==> src/rtl/coherence_bus_ctrl_pkg.sv <==
// Shared types for the coherence bus controller: bus words, RAM status and bus FSM states.
package coherence_bus_ctrl_pkg;

   typedef logic [31:0] word_t;

   typedef enum logic [1:0] {
      FREE   = 2'd0,
      BUSY   = 2'd1,
      ACCESS = 2'd2,
      ERROR  = 2'd3
   } ramstate_t;

   typedef enum logic [2:0] {
      IDLE    = 3'd0,
      IFETCH  = 3'd1,
      DWRITE  = 3'd2,
      SNOOP   = 3'd3,
      SNPRESP = 3'd4,
      FWD     = 3'd5,
      RAMRD   = 3'd6,
      INVAL   = 3'd7
   } bus_state_t;

   // Block address of a two-word line (word-in-block bit cleared).
   localparam word_t BLK_MASK = 32'hFFFF_FFFB;
   // Address presented to the peer on an invalidation.
   localparam word_t INV_MASK = 32'hFFFF_FFF8;

   // Bit 2 selects the second word of a line; it marks the last word of a transfer.
   function automatic logic last_word(input word_t addr);
      return addr[2];
   endfunction

endpackage

==> src/rtl/coherence_bus_ctrl_rr_arbiter2.sv <==
// Two-request round-robin arbiter; the pointer remembers the last winner and
// is loaded from outside so several instances can share one pointer value.
module coherence_bus_ctrl_rr_arbiter2 (
   input  logic       CLK,
   input  logic       nRST,
   input  logic [1:0] req,
   input  logic       upd_en,
   input  logic       upd_idx,
   output logic       valid,
   output logic       gnt
);

   logic last_reg;

   // Pointer register: after reset core 1 counts as last winner so core 0 goes first.
   always_ff @(posedge CLK or negedge nRST) begin
      if (!nRST)
         last_reg <= 1'b1;
      else if (upd_en)
         last_reg <= upd_idx;
   end

   // Winner selection: on contention the core that did not win last time goes.
   always_comb begin
      valid = |req;
      if (req == 2'b11)
         gnt = ~last_reg;
      else
         gnt = req[1];
   end

endmodule

==> src/rtl/coherence_bus_ctrl.sv <==
// Snooping bus controller between two cores' icache/dcache pairs and one RAM port.
// Serves data requests before instruction fetches, snoops on fills, forwards
// Modified lines cache-to-cache while writing them back, and issues invalidations.
module coherence_bus_ctrl
   import coherence_bus_ctrl_pkg::*;
#(
   parameter int NCPU = 2
) (
   input  logic            CLK,
   input  logic            nRST,
   input  logic [NCPU-1:0] iREN,
   input  word_t           iaddr [NCPU],
   output logic [NCPU-1:0] iwait,
   output word_t           iload [NCPU],
   input  logic [NCPU-1:0] dREN,
   input  logic [NCPU-1:0] dWEN,
   input  word_t           daddr [NCPU],
   input  word_t           dstore [NCPU],
   output logic [NCPU-1:0] dwait,
   output word_t           dload [NCPU],
   input  logic [NCPU-1:0] cctrans,
   input  logic [NCPU-1:0] ccwrite,
   output logic [NCPU-1:0] ccwait,
   output logic [NCPU-1:0] ccinv,
   output word_t           ccsnoopaddr [NCPU],
   output logic            ramREN,
   output logic            ramWEN,
   output word_t           ramaddr,
   output word_t           ramstore,
   input  word_t           ramload,
   input  ramstate_t       ramstate
);

   bus_state_t      state_reg, state_next;
   logic            g_reg, g_next;
   logic            p;
   logic            grant_fire;
   logic            ack;
   logic [NCPU-1:0] dreq;
   logic            d_valid, d_gnt, i_valid, i_gnt;

   // Per-role results of the FSM, fanned out to the granted core and its peer below.
   logic            g_dack, p_dack, g_iack;
   word_t           g_dload, g_iload;
   logic            p_ccwait, p_ccinv;
   word_t           p_snoop;

   assign p   = ~g_reg;
   assign ack = (ramstate == ACCESS);

   // Both arbiters load the same winner on every grant, so they share one pointer value.
   coherence_bus_ctrl_rr_arbiter2 u_darb (
      .CLK     (CLK),
      .nRST    (nRST),
      .req     (dreq),
      .upd_en  (grant_fire),
      .upd_idx (g_next),
      .valid   (d_valid),
      .gnt     (d_gnt)
   );

   coherence_bus_ctrl_rr_arbiter2 u_iarb (
      .CLK     (CLK),
      .nRST    (nRST),
      .req     (iREN),
      .upd_en  (grant_fire),
      .upd_idx (g_next),
      .valid   (i_valid),
      .gnt     (i_gnt)
   );

   // State and grant registers; reset aborts any transaction at once.
   always_ff @(posedge CLK or negedge nRST) begin
      if (!nRST) begin
         state_reg <= IDLE;
         g_reg     <= 1'b0;
      end else begin
         state_reg <= state_next;
         g_reg     <= g_next;
      end
   end

   // Next-state decode and role-level outputs; a dropped request returns to IDLE silently.
   always_comb begin
      state_next = state_reg;
      g_next     = g_reg;
      grant_fire = 1'b0;
      ramREN     = 1'b0;
      ramWEN     = 1'b0;
      ramaddr    = '0;
      ramstore   = '0;
      g_dack     = 1'b0;
      p_dack     = 1'b0;
      g_iack     = 1'b0;
      g_dload    = '0;
      g_iload    = '0;
      p_ccwait   = 1'b0;
      p_ccinv    = 1'b0;
      p_snoop    = '0;
      case (state_reg)
         IDLE: begin
            if (d_valid) begin
               grant_fire = 1'b1;
               g_next     = d_gnt;
               if (dWEN[d_gnt])
                  state_next = DWRITE;
               else if (dREN[d_gnt] && cctrans[d_gnt])
                  state_next = SNOOP;
               else if (cctrans[d_gnt])
                  state_next = INVAL;
               else
                  state_next = RAMRD;
            end else if (i_valid) begin
               grant_fire = 1'b1;
               g_next     = i_gnt;
               state_next = IFETCH;
            end
         end
         IFETCH: begin
            if (!iREN[g_reg]) begin
               state_next = IDLE;
            end else begin
               ramREN  = 1'b1;
               ramaddr = iaddr[g_reg];
               g_iload = ramload;
               g_iack  = ack;
               if (ack)
                  state_next = IDLE;
            end
         end
         DWRITE: begin
            if (!dWEN[g_reg]) begin
               state_next = IDLE;
            end else begin
               ramWEN   = 1'b1;
               ramaddr  = daddr[g_reg];
               ramstore = dstore[g_reg];
               g_dack   = ack;
               if (ack && last_word(daddr[g_reg]))
                  state_next = IDLE;
            end
         end
         SNOOP, SNPRESP: begin
            if (!dREN[g_reg]) begin
               state_next = IDLE;
            end else begin
               p_ccwait = 1'b1;
               p_snoop  = daddr[g_reg] & BLK_MASK;
               if (state_reg == SNOOP)
                  state_next = SNPRESP;
               else if (cctrans[p])
                  state_next = FWD;
               else
                  state_next = RAMRD;
            end
         end
         FWD: begin
            if (!dREN[g_reg]) begin
               state_next = IDLE;
            end else begin
               p_ccwait = 1'b1;
               p_snoop  = daddr[g_reg] & BLK_MASK;
               ramWEN   = 1'b1;
               ramaddr  = daddr[p];
               ramstore = dstore[p];
               g_dload  = dstore[p];
               g_dack   = ack;
               p_dack   = ack;
               if (ack && last_word(daddr[p])) begin
                  p_ccinv    = ccwrite[g_reg];
                  state_next = IDLE;
               end
            end
         end
         RAMRD: begin
            if (!dREN[g_reg]) begin
               state_next = IDLE;
            end else begin
               // A requester still holding cctrans came through SNOOP and keeps the peer blocked.
               p_ccwait = cctrans[g_reg];
               if (cctrans[g_reg])
                  p_snoop = daddr[g_reg] & BLK_MASK;
               ramREN  = 1'b1;
               ramaddr = daddr[g_reg];
               g_dload = ramload;
               g_dack  = ack;
               if (ack && last_word(daddr[g_reg])) begin
                  p_ccinv    = ccwrite[g_reg] & cctrans[g_reg];
                  state_next = IDLE;
               end
            end
         end
         INVAL: begin
            state_next = IDLE;
            if (cctrans[g_reg]) begin
               p_ccwait = 1'b1;
               p_ccinv  = 1'b1;
               p_snoop  = daddr[g_reg] & INV_MASK;
               g_dack   = 1'b1;
            end
         end
         default: state_next = IDLE;
      endcase
   end

   // Fan role-level results out to each core according to whether it is granted or the peer.
   genvar gi;
   generate
      for (gi = 0; gi < NCPU; gi++) begin : g_core
         localparam logic ME = 1'(gi);
         assign dreq[gi]        = dREN[gi] | dWEN[gi] | cctrans[gi];
         assign dwait[gi]       = ~(((g_reg == ME) && g_dack) || ((p == ME) && p_dack));
         assign dload[gi]       = (g_reg == ME) ? g_dload : '0;
         assign iwait[gi]       = ~((g_reg == ME) && g_iack);
         assign iload[gi]       = (g_reg == ME) ? g_iload : '0;
         assign ccwait[gi]      = (p == ME) && p_ccwait;
         assign ccinv[gi]       = (p == ME) && p_ccinv;
         assign ccsnoopaddr[gi] = (p == ME) ? p_snoop : '0;
      end
   endgenerate

endmodule

==> config.mk <==
export PLATFORM = ihp-sg13g2
export DESIGN_NAME = coherence_bus_ctrl
export DESIGN_NICKNAME = d
export VERILOG_FILES = /design/src/rtl/coherence_bus_ctrl_pkg.sv /design/src/rtl/coherence_bus_ctrl_rr_arbiter2.sv /design/src/rtl/coherence_bus_ctrl.sv
export SDC_FILE = /design/constraint.sdc
export NUM_CORES = 1
export LEC_CHECK = 0
export ABC_AREA = 1
export BUFFER_PORTS_ARGS = -buffer_cell sg13g2_buf_2
export CAP_MARGIN = 20
export CORE_ASPECT_RATIO = 0.9
export CORE_UTILIZATION = 47
export CTS_CLUSTER_DIAMETER = 150
export DETAILED_ROUTE_END_ITERATION = 8
export GPL_ROUTABILITY_DRIVEN = 0
export PLACE_DENSITY = 0.95
export SLEW_MARGIN = 20
export SYNTH_ARGS = -nofsm -noshare
export SYNTH_HDL_FRONTEND = slang
export SYNTH_SLANG_ARGS = --single-unit
==> constraint.sdc <==
create_clock -name CLK -period 2.45 [get_ports CLK]
set_input_delay 0.245 -clock CLK [delete_from_list [all_inputs] [get_ports CLK]]
set_output_delay 0.245 -clock CLK [all_outputs]
set_load 0.02 [all_outputs]
---- Word-level counts from Yosys, hierarchy flattened ----
Index checks and enable logic that the tools add are counted.
word-level totals
  register bits ........................... 5
  output and inout port bits .............. 266
  word-level logic and storage cells ...... 155
operators by class
  $lt $le $gt $ge ......................... 5
  eq/ne operators ......................... 13
  muxes and demuxes ....................... 99
  bitwise gates (word level) .............. 13
  reduce and logical (&&, ||, !) cells .... 22
operators with widths
  kind                count
  $mux 32             34
  $pmux 32 s2         2
  $pmux 32 s4         1
  $pmux 32 s3         1
  $mux 1              41
  $mux 3              12
  $pmux 3 s7          1
  $logic_and 1x1->1   13
  $eq 3x3->1 const B  4
  $ne 3x3->1 const B  3
  $pmux 1 s3          3
  $reduce_or 2->1     4
  $eq 2x2->1 const B  3
  $eq 3x2->1 const B  2
  $lt 1x2->1 const B  3
  $not 1->1           6
  $ge 2x2->1 const B  2
  $mux 2              2
  $not 1->2           2
  $or 1x1->1          4
  $pmux 1 s2          2
  $eq 3x1->1 const B  1
  $logic_not 3->1     1
  $reduce_and 3->1    1
  3 further kinds     4

---- Longest topological paths before layout ----
Gate-level depths: netlist of the first run.
  depth after elaboration ................. 11
  mapped depth ............................ 11
  gate-level depth less buffers ........... 10

---- By module ----
From an unflattened synthesis of the first run, not the netlist that was laid out.
unflattened totals
  cells, all modules ...................... 1,003
  area total of the unflattened synthesis .. 9,309.6 um2
by module, submodules not included
  module                          times used  cells an instance  area an instance (um2)  seq. area each (um2)
  coherence_bus_ctrl              1           983                9,044.7                 196.0
  coherence_bus_ctrl_rr_arbiter2  2           10                 132.5                   49.0

---- Worst setup path after synthesis of the first run ----
Ideal clock, no wire load.
  kind .................................... register to output
  from .................................... register g_reg
  to ...................................... output port ccsnoopaddr[15] (netlist bit)
  arrival time ............................ 1,113 ps
  required time ........................... 2,205 ps
  setup slack ............................. 1,092 ps
  cell stages (with the launch flop) ...... 11
  cell sequence ........................... dfrbpq_1 -> buf_16 -> o21ai_1 -> and2_1 -> buf_8 -> nand2_2 -> nand3_1 -> nor2b_2 -> buf_16 -> buf_16 -> nor3_2
RTL lines
  what                    RTL line                  source
  from (decl)             coherence_bus_ctrl.sv:35  logic g_reg, g_next;
  from (signal assigned)  coherence_bus_ctrl.sv:79  g_reg <= g_next;
  to (decl)               coherence_bus_ctrl.sv:25  output word_t ccsnoopaddr [NCPU],

==> results.py, run 1 <==
metrics = {
    "layout": {
        "multi_input_area_sq_mm": 0.00729,
        "final.fill_count": 1011,
        "seq_area_sq_um": 245,
        "nNetsFinal": 1726,
        "area_growth_pct": 44.6,
        "drive_gt1_share_pct": 40.1,
        "diodes": 0,
        "largest_reg_flops": 3,
    },
    "sta": {
        "finClkSkew_ns": 0.00182,
        "max_freq_mhz": 460,
        "min_period_ns": 2.17,
        "rsz0062_at_grt": "false",
        "tns_ns": 0,
        "max_slew.worst_pin.slew_ns": 0.359,
        "fanout_violations": 0,
        "drv_slew": 0,
        "setup_viol": 0,
        "relSlewSlack_pct": 85.7,
        "hold_viol_final": 0,
        "fin_crit_sh_pct": 88.7,
    },
    "floorplan": {
        "n_tap_cell": 0,
        "dieWidth_microns": 184,
        "die_h_microns": 169,
        "core_area_sq_mm": 0.0196,
        "start_util_pct": 47.6,
        "row_count": 35,
        "io_pins": 504,
        "die-area_sq_mm": 0.0310,
    },
    "synthesis": {
        "syn_avg_cell_area_sq_um": 9.78,
        "synth_top_area_share_pct": 14.4,
        "synth-main-ff-cell": "dfrbpq_1",
        "yosys-top-cells-count": "o21ai_1, nand2b_1, inv_1",
        "yosys_warnings": 1,
        "synth.most_common_cell": "o21ai_1",
        "ys_ff_latch": 5,
        "yosysTopAreaCell": "o21ai_1",
        "yosysSeqAreaShare_pct": 2.62,
        "syn_area_sq_mm": 0.00935,
        "netlist_top_cells_area": "o21ai_1, nand2b_1, nor3_1",
        "synth_cell_types": 31,
        "netlist_instances": 956,
    },
    "grt": {
        "grt_pass1_vias": 8024,
        "grt_max_degree": 9,
        "grt-ovfl-total": 0,
        "track_usage_pct": 16.2,
        "grt_pass1_wl_microns": 58100,
        "antenna_found_initial": 0,
    },
    "worst_setup_path": {
        "critPathArrivalTime_ns": 1.93,
        "cpMostUsedCell": "buf_1",
        "timing.reg2reg.setup_slack_ns": 0.78,
        "path_cells": "buf_1 > o21ai_1 > and2_1 > nand2_2 > nand3_1 > nor2b_2 > buf_1 > buf_1 > nor2b_2 > buf_2",
        "path_max_fanout": 8,
        "slowest_stage": "buf_1",
        "r2r-end": "state_reg[1]$_DFFE_PN0P_",
        "r2r_cells": 8,
        "cp-end-kind": "primary output",
        "timing.rr.start": "g_reg$_DFF_PN0_",
        "cp-startpoint": "g_reg$_DFF_PN0_",
        "critical_path_class": "register to primary output",
        "critPathMaxStageDelay_ns": 0.27,
        "worstPathRequired_ns": 2.20,
        "start_kind": "register",
    },
    "route": {
        "vias": 8630,
        "ant_nets": 0,
        "route.detailed.drc": 0,
        "wl_microns": 40100,
        "wl_per_cell_microns": 27.0,
        "viasPerCell": 5.80,
        "initialDrtViolationCount": 588,
        "drt_pass1_iterations": 5,
    },
    "cts": {
        "cts.path.max_buffers": 2,
        "cts_tree": "done",
        "clk_pin_slew_ns": 0.02,
        "cts_root_buf": "buf_8",
        "htreeDepth": 1,
        "cts_buffers": 3,
        "cts_setup_buffers": 0,
        "clk_latency_ns": 0.12,
        "cts_sinks": 5,
        "cts_hold_buf": 0,
        "cts_resized": 0,
    },
    "run": {
        "cap_viol_max_count": 0,
    },
    "power_and_ir_drop": {
        "power_frac_comb_pct": 92.0,
        "ir_worst_vdd_v": 0.00979,
        "power_density_mw_per_mm2": 295,
        "power_mw": 3.99,
        "power_switching_mw": 2.37,
        "p_sw_share_pct": 59.4,
        "p_int_mw": 1.62,
        "clock_power_share_pct": 3.0,
        "power_frac_seq_pct": 5.0,
        "p_leak_nw": 497,
    },
    "placed_design": {
        "port_buffers": 501,
        "hpwl_microns": 35700,
    },
    "run_status": {
        "outcome": "complete, no violations",
    },
    "hold_path": {
        "hold_class": "input port to asynchronous set/reset pin",
    },
}
kinds of logic after synthesis:
group,after synthesis,share of synthesized area (%)
flip-flops,5,2.62
other,1,0.0777
multiplexers,5,0.971
AND/OR/NAND/NOR,520,52.1
buffers and inverters,178,19.3
AO/OA/AOI/OAI,247,24.9
through the flow:
stage	instances	util (%)	hold WS, ns	worst slack, ns	instance area, sq um
finish	1487	68.9	0.341	0.276	13500
global route	1487	68.9	0.344	0.114	13500
CTS	1487	68.9	0.340	0.282	13500
detailed placement	1483	68.5	0.344	0.417	13400
global placement	1483	68.5	0.331	0.512	13400
floorplan	957	-	0.302	1.09	9350
per-layer routing:
metal / part of all wire, % / track usage (%) / wire (microns)
Metal2: 50 / 40.5 / 19900
Metal3: 42 / 25.1 / 16900
Metal4: 8.0 / 1.15 / 3190
Metal5: 0.32 / 0 / 127
critical path: cells and delay by family, from the launching register on:
family          cells  cell delay [ns]
buf+inv             4             0.78
simple gates        5             0.61
compound gates      1             0.17
flops               1             0.24
layout by cell type (no fill, tap or decap), types with 2 or more instances in the layout:
master	count
nor3_1	73
tielo	2
inv_1	83
nand2_1	79
nand2b_1	93
and2_1	69
a22oi_1	47
nor2_2	32
buf_8	3
nor2b_1	70
nor2b_2	26
mux2_1	5
buf_1	115
buf_2	504
nand3_1	30
nor3_2	6
nor2_1	16
o21ai_1	148
nand2_2	3
dfrbpq_1	5
nand2b_2	20
a21oi_1	51
cell type report:
class / count / share of cell area [%]
inverters: 85 / 3.57
multi-input cells: 772 / 53.9
repair buffers: 619 / 40.0
tie cells: 2 / 0.107
clock buffers: 3 / 0.524
clock inverters: 1 / 0.0403
flip-flops and latches: 5 / 1.81
power by group through the flow:
stage / logic, mW / clock network [mW] / registers (mW)
finish: 3.67 / 0.121 / 0.200
global route: 3.95 / 0.129 / 0.204
floorplan: 2.75 / 0 / 0.181
detailed placement: 3.59 / 0 / 0.201
CTS: 3.61 / 0.122 / 0.199
global placement: 3.52 / 0 / 0.196
worst max-delay path by stage:
stage                                  to
after floorplan           ccsnoopaddr[15]
after global placement    ccsnoopaddr[21]
after detailed placement  ccsnoopaddr[19]
after CTS                 ccsnoopaddr[19]
after global routing      ccsnoopaddr[14]
final                     ccsnoopaddr[13]
Power figures use the tool's default switching activity.
==> run 2: changes to the inputs <==
REMOVE_ABC_BUFFERS = 1   (was default)
==> results.py, run 2 (synthesis results as in run 1) <==
metrics = {
    "run_status": {
        "outcome": "complete, no violations",
    },
    "cts": {
        "cts_sinks": 5,
        "cts_resized": 0,
        "clk_pin_slew_ns": 0.02,
        "cts_hold_buf": 0,
        "htreeDepth": 1,
        "cts.path.max_buffers": 2,
        "cts_buffers": 3,
        "cts_setup_buffers": 0,
        "clk_latency_ns": 0.12,
        "cts_root_buf": "buf_8",
        "cts_tree": "done",
    },
    "sta": {
        "fanout_violations": 0,
        "max_slew.worst_pin.slew_ns": 0.320,
        "fin_ws_ns": 0.267,
        "finClkSkew_ns": 0.00193,
        "fin_crit_sh_pct": 89.1,
        "max_freq_mhz": 458,
        "setup_viol": 0,
        "rsz0062_at_grt": "false",
        "min_period_ns": 2.18,
        "drv_slew": 0,
        "hold_viol_final": 0,
        "relSlewSlack_pct": 87.3,
    },
    "grt": {
        "use_metal2_pct": 42.1,
        "grt-busiest-layer": "Metal2",
        "metal3_usage_pct": 24.2,
        "track_usage_pct": 16.2,
        "grt_pass1_vias": 7861,
        "use_metal4_pct": 0.449,
        "grt_pass1_wl_microns": 57700,
        "grt-ovfl-total": 0,
        "grt_max_degree": 9,
        "antenna_found_initial": 0,
    },
    "placed_design": {
        "port_buffers": 501,
        "pre_cts_slack_ns": 0.426,
        "hpwl_microns": 35800,
        "placed_area_sq_mm": 0.0135,
    },
    "floorplan": {
        "die_h_microns": 169,
        "dieWidth_microns": 184,
        "start_util_pct": 47.6,
        "die-area_sq_mm": 0.0310,
        "core_area_sq_mm": 0.0196,
        "io_pins": 504,
        "n_tap_cell": 0,
        "row_count": 35,
    },
    "power_and_ir_drop": {
        "power_density_mw_per_mm2": 297,
        "ir_worst_vdd_v": 0.00579,
        "p_leak_nw": 492,
    },
    "layout": {
        "design_area_sq_mm": 0.0136,
        "final.fill_count": 1031,
        "diodes": 0,
        "nNetsFinal": 1735,
        "most-common-layout-cells": "buf_2, o21ai_1, buf_1",
        "largest_reg_flops": 3,
        "fin_util_pct": 69.2,
        "drive_gt1_share_pct": 39.8,
        "mostFrequentLayoutCell": "buf_2",
        "area_growth_pct": 45.2,
    },
    "route": {
        "vias": 8696,
        "ant_nets": 0,
        "wl_microns": 40300,
        "drt_pass1_iterations": 5,
        "initialDrtViolationCount": 717,
        "route.detailed.drc": 0,
        "viasPerCell": 5.81,
        "wl_per_cell_microns": 27.0,
    },
    "run": {
        "cap_viol_max_count": 0,
    },
    "worst_setup_path": {
        "cp-end-kind": "primary output",
        "critPathArrivalTime_ns": 1.94,
        "critical_path_class": "register to primary output",
        "path_max_fanout": 8,
        "worstPathRequired_ns": 2.20,
        "start_kind": "register",
    },
    "hold_path": {
        "hold_class": "input port to asynchronous set/reset pin",
    },
}
## run 2: cell count changes in the layout (fill, tap and decap cells not counted), sizes merged
cell,previous run,this run
buf,622,631
## run 2: per-stage QoR
stage | setup TNS [ns] | hold WS, ns | instances | total power [mW]
3_5_place_dp | 0 | 0.327 | 1492 | 3.82
5_1_grt | 0 | 0.342 | 1496 | 4.30
6_report | 0 | 0.341 | 1496 | 4.03
2_1_floorplan | -782.92 | 0.302 | 864 | 2.28
3_3_place_gp | 0 | 0.328 | 1492 | 3.72
4_1_cts | 0 | 0.340 | 1496 | 3.95
## run 2: critical path: stages (launching register included)
cell and delay, ns:
dfrbpq_1 0.22, buf_1 0.13, o21ai_1 0.15, and2_1 0.18, nand2_2 0.05, nand3_1 0.11
nor2b_2 0.23, buf_1 0.29, buf_1 0.28, nor2_2 0.07, buf_2 0.11
## run 2: cell type report
type                    count  area [sq um]  area share [%]
clock buffers               3          70.8           0.521
tie cells                   2          14.5           0.107
multi-input cells         772          7290            53.7
inverters                  85           483            3.56
flip-flops and latches      5           245            1.80
clock inverters             1          5.44          0.0401
repair buffers            628          5470            40.3
## run 2: routing by layer
| metal | vias to the layer above | wire length (microns) | part of all wire, % |
|---|---|---|---|
| Metal4 | 4 | 3490 | 8.6 |
| Metal2 | 3920 | 19900 | 49 |
| Metal5 | - | 13 | 0.032 |
| Metal3 | 565 | 16900 | 42 |
| Metal1 | 4207 | - | - |
## run 2: worst paths after layout
kind	startpoint	endpoint	slack (ns)	cells past startpoint
max	g_reg$_DFF_PN0_	ccsnoopaddr[63]	0.27	10
min	nRST	u_darb.last_reg$_DFFE_PN1P_	0.34	1
max reg2reg	g_reg$_DFF_PN0_	state_reg[0]$_DFFE_PN0P_	1.00	10
min reg2reg	u_darb.last_reg$_DFFE_PN1P_	u_darb.last_reg$_DFFE_PN1P_	0.34	2
max in group asynchronous	nRST	state_reg[2]$_DFFE_PN0P_	2.09	1
min in group CLK	u_darb.last_reg$_DFFE_PN1P_	u_darb.last_reg$_DFFE_PN1P_	0.34	2
## run 2: report_power, final
part	switching (mW)	total [mW]	internal (mW)
clock	0.0278	0.119	0.0908
sequential	0.0289	0.198	0.169
combinational	2.34	3.71	1.37
total	2.40	4.03	1.63
==> run 3: changes to the inputs <==
BUFFER_PORTS_ARGS = -buffer_cell sg13g2_buf_4   (was -buffer_cell sg13g2_buf_2)
==> results.py, run 3 (synthesis results as in run 1) <==
metrics = {
    "layout": {
        "fin_util_pct": 83.1,
        "instances_no_fill": 1496,
        "area_growth_pct": 74.5,
        "drive_gt1_share_pct": 39.9,
        "nNetsFinal": 1735,
        "mostFrequentLayoutCell": "buf_4",
        "largest_reg_flops": 3,
        "diodes": 0,
        "most-common-layout-cells": "buf_4, o21ai_1, buf_1",
    },
    "cts": {
        "cts_hold_buf": 0,
        "cts.path.max_buffers": 2,
        "cts_setup_buffers": 0,
        "cts_resized": 0,
        "cts_sinks": 5,
        "htreeDepth": 1,
        "clk_pin_slew_ns": 0.02,
        "cts_buffers": 3,
        "cts_tree": "done",
        "cts_root_buf": "buf_8",
        "clk_latency_ns": 0.12,
    },
    "power_and_ir_drop": {
        "p_leak_nw": 403,
        "ir_worst_vdd_v": 0.00896,
        "power_mw": 4.46,
        "power_density_mw_per_mm2": 274,
    },
    "worst_setup_path": {
        "worstPathRequired_ns": 2.20,
        "cp-end-kind": "primary output",
        "r2r-end": "state_reg[1]$_DFFE_PN0P_",
        "critPathArrivalTime_ns": 1.98,
        "cpMostUsedCell": "buf_1",
        "start_kind": "register",
        "path_cells": "buf_1 > buf_1 > buf_1 > buf_1 > buf_1 > buf_1 > buf_1 > nand2_1 > inv_1 > o21ai_1 > nand3_1 > buf_4",
        "timing.reg2reg.setup_slack_ns": 0.93,
        "critical_path_class": "register to primary output",
        "path_max_fanout": 8,
        "r2r_cells": 10,
        "timing.rr.start": "g_reg$_DFF_PN0_",
        "critPathMaxStageDelay_ns": 0.22,
        "slowest_stage": "dfrbpq_1",
    },
    "floorplan": {
        "io_pins": 504,
        "dieWidth_microns": 184,
        "die_h_microns": 169,
        "die-area_sq_mm": 0.0310,
        "start_util_pct": 47.6,
        "n_tap_cell": 0,
        "row_count": 35,
        "core_area_sq_mm": 0.0196,
    },
    "hold_path": {
        "hold_class": "input port to asynchronous set/reset pin",
    },
    "placed_design": {
        "hpwl_microns": 39100,
        "port_buffers": 501,
        "dp.cells": 1492,
    },
    "route": {
        "route.detailed.drc": 0,
        "wl_microns": 43200,
        "drt_pass1_iterations": 5,
        "viasPerCell": 5.79,
        "ant_nets": 0,
        "wl_per_cell_microns": 28.9,
        "vias": 8664,
        "initialDrtViolationCount": 677,
    },
    "sta": {
        "min_period_ns": 2.22,
        "timing.hold.ws_ns": 0.321,
        "hold_viol_final": 0,
        "rsz0062_at_grt": "false",
        "relSlewSlack_pct": 84.7,
        "max_slew.worst_pin.slew_ns": 0.384,
        "tns_ns": 0,
        "drv_slew": 0,
        "setup_viol": 0,
        "fanout_violations": 0,
        "fin_crit_sh_pct": 90.7,
        "max_freq_mhz": 450,
        "finClkSkew_ns": 0.00251,
    },
    "grt": {
        "antenna_found_initial": 0,
        "grt_pass1_wl_microns": 62200,
        "grt_pass1_vias": 8153,
        "track_usage_pct": 17.8,
        "grt-ovfl-total": 0,
        "grt_max_degree": 9,
    },
    "run": {
        "cap_viol_max_count": 0,
    },
    "run_status": {
        "outcome": "complete, no violations",
    },
}
-- run 3: changes by cell type in the layout (fill, tap and decap cells not counted) --
cell   previous run  this run
buf_4             0       501
buf_2           502         3
buf_1           126       124
-- run 3: worst max path at each step --
stage / startpoint / to / cells after the start
2_1_floorplan: g_reg$_DFF_PN0_ / ramaddr[2] / 4
3_3_place_gp: g_reg$_DFF_PN0_ / ramaddr[20] / 12
3_5_place_dp: g_reg$_DFF_PN0_ / ramaddr[20] / 12
4_1_cts: g_reg$_DFF_PN0_ / ramaddr[20] / 12
5_1_grt: g_reg$_DFF_PN0_ / ramaddr[31] / 12
6_report: g_reg$_DFF_PN0_ / ramaddr[20] / 12
-- run 3: worst max-delay path: cells and delay by family (launching register included) --
kind | cells | cell delay, ns
flops | 1 | 0.22
compound gates | 1 | 0.06
buf+inv | 9 | 1.36
simple gates | 2 | 0.20
-- run 3: routing by layer --
metal / up-vias / wire length [microns] / GRT usage (%)
Metal5: - / 65 / 0
Metal4: 10 / 3200 / 1.20
Metal3: 434 / 18600 / 27.0
Metal2: 4007 / 21300 / 44.8
Metal1: 4213 / - / -
-- run 3: cell type report --
| type | count | area, sq um |
|---|---|---|
| clock inverters | 1 | 5.44 |
| flip-flops and latches | 5 | 245 |
| fillers | 824 | 3320 |
| repair buffers | 628 | 8200 |
| tie cells | 2 | 14.5 |
| clock buffers | 3 | 70.8 |
| inverters | 85 | 483 |
| multi-input cells | 772 | 7290 |
-- run 3: stage by stage --
| stage | setup WS [ns] | cell area [sq um] |
|---|---|---|
| global route | 0.0522 | 16300 |
| global placement | 0.532 | 16200 |
| floorplan | -3.89 | 8030 |
| detailed placement | 0.396 | 16200 |
| finish | 0.227 | 16300 |
| CTS | 0.255 | 16300 |
-- run 3: power breakdown --
| group | total, mW | switching [mW] | internal, mW |
|---|---|---|---|
| registers | 0.201 | 0.0328 | 0.169 |
| clock network | 0.121 | 0.0297 | 0.0909 |
| logic | 4.14 | 2.39 | 1.75 |
| total | 4.46 | 2.45 | 2.01 |
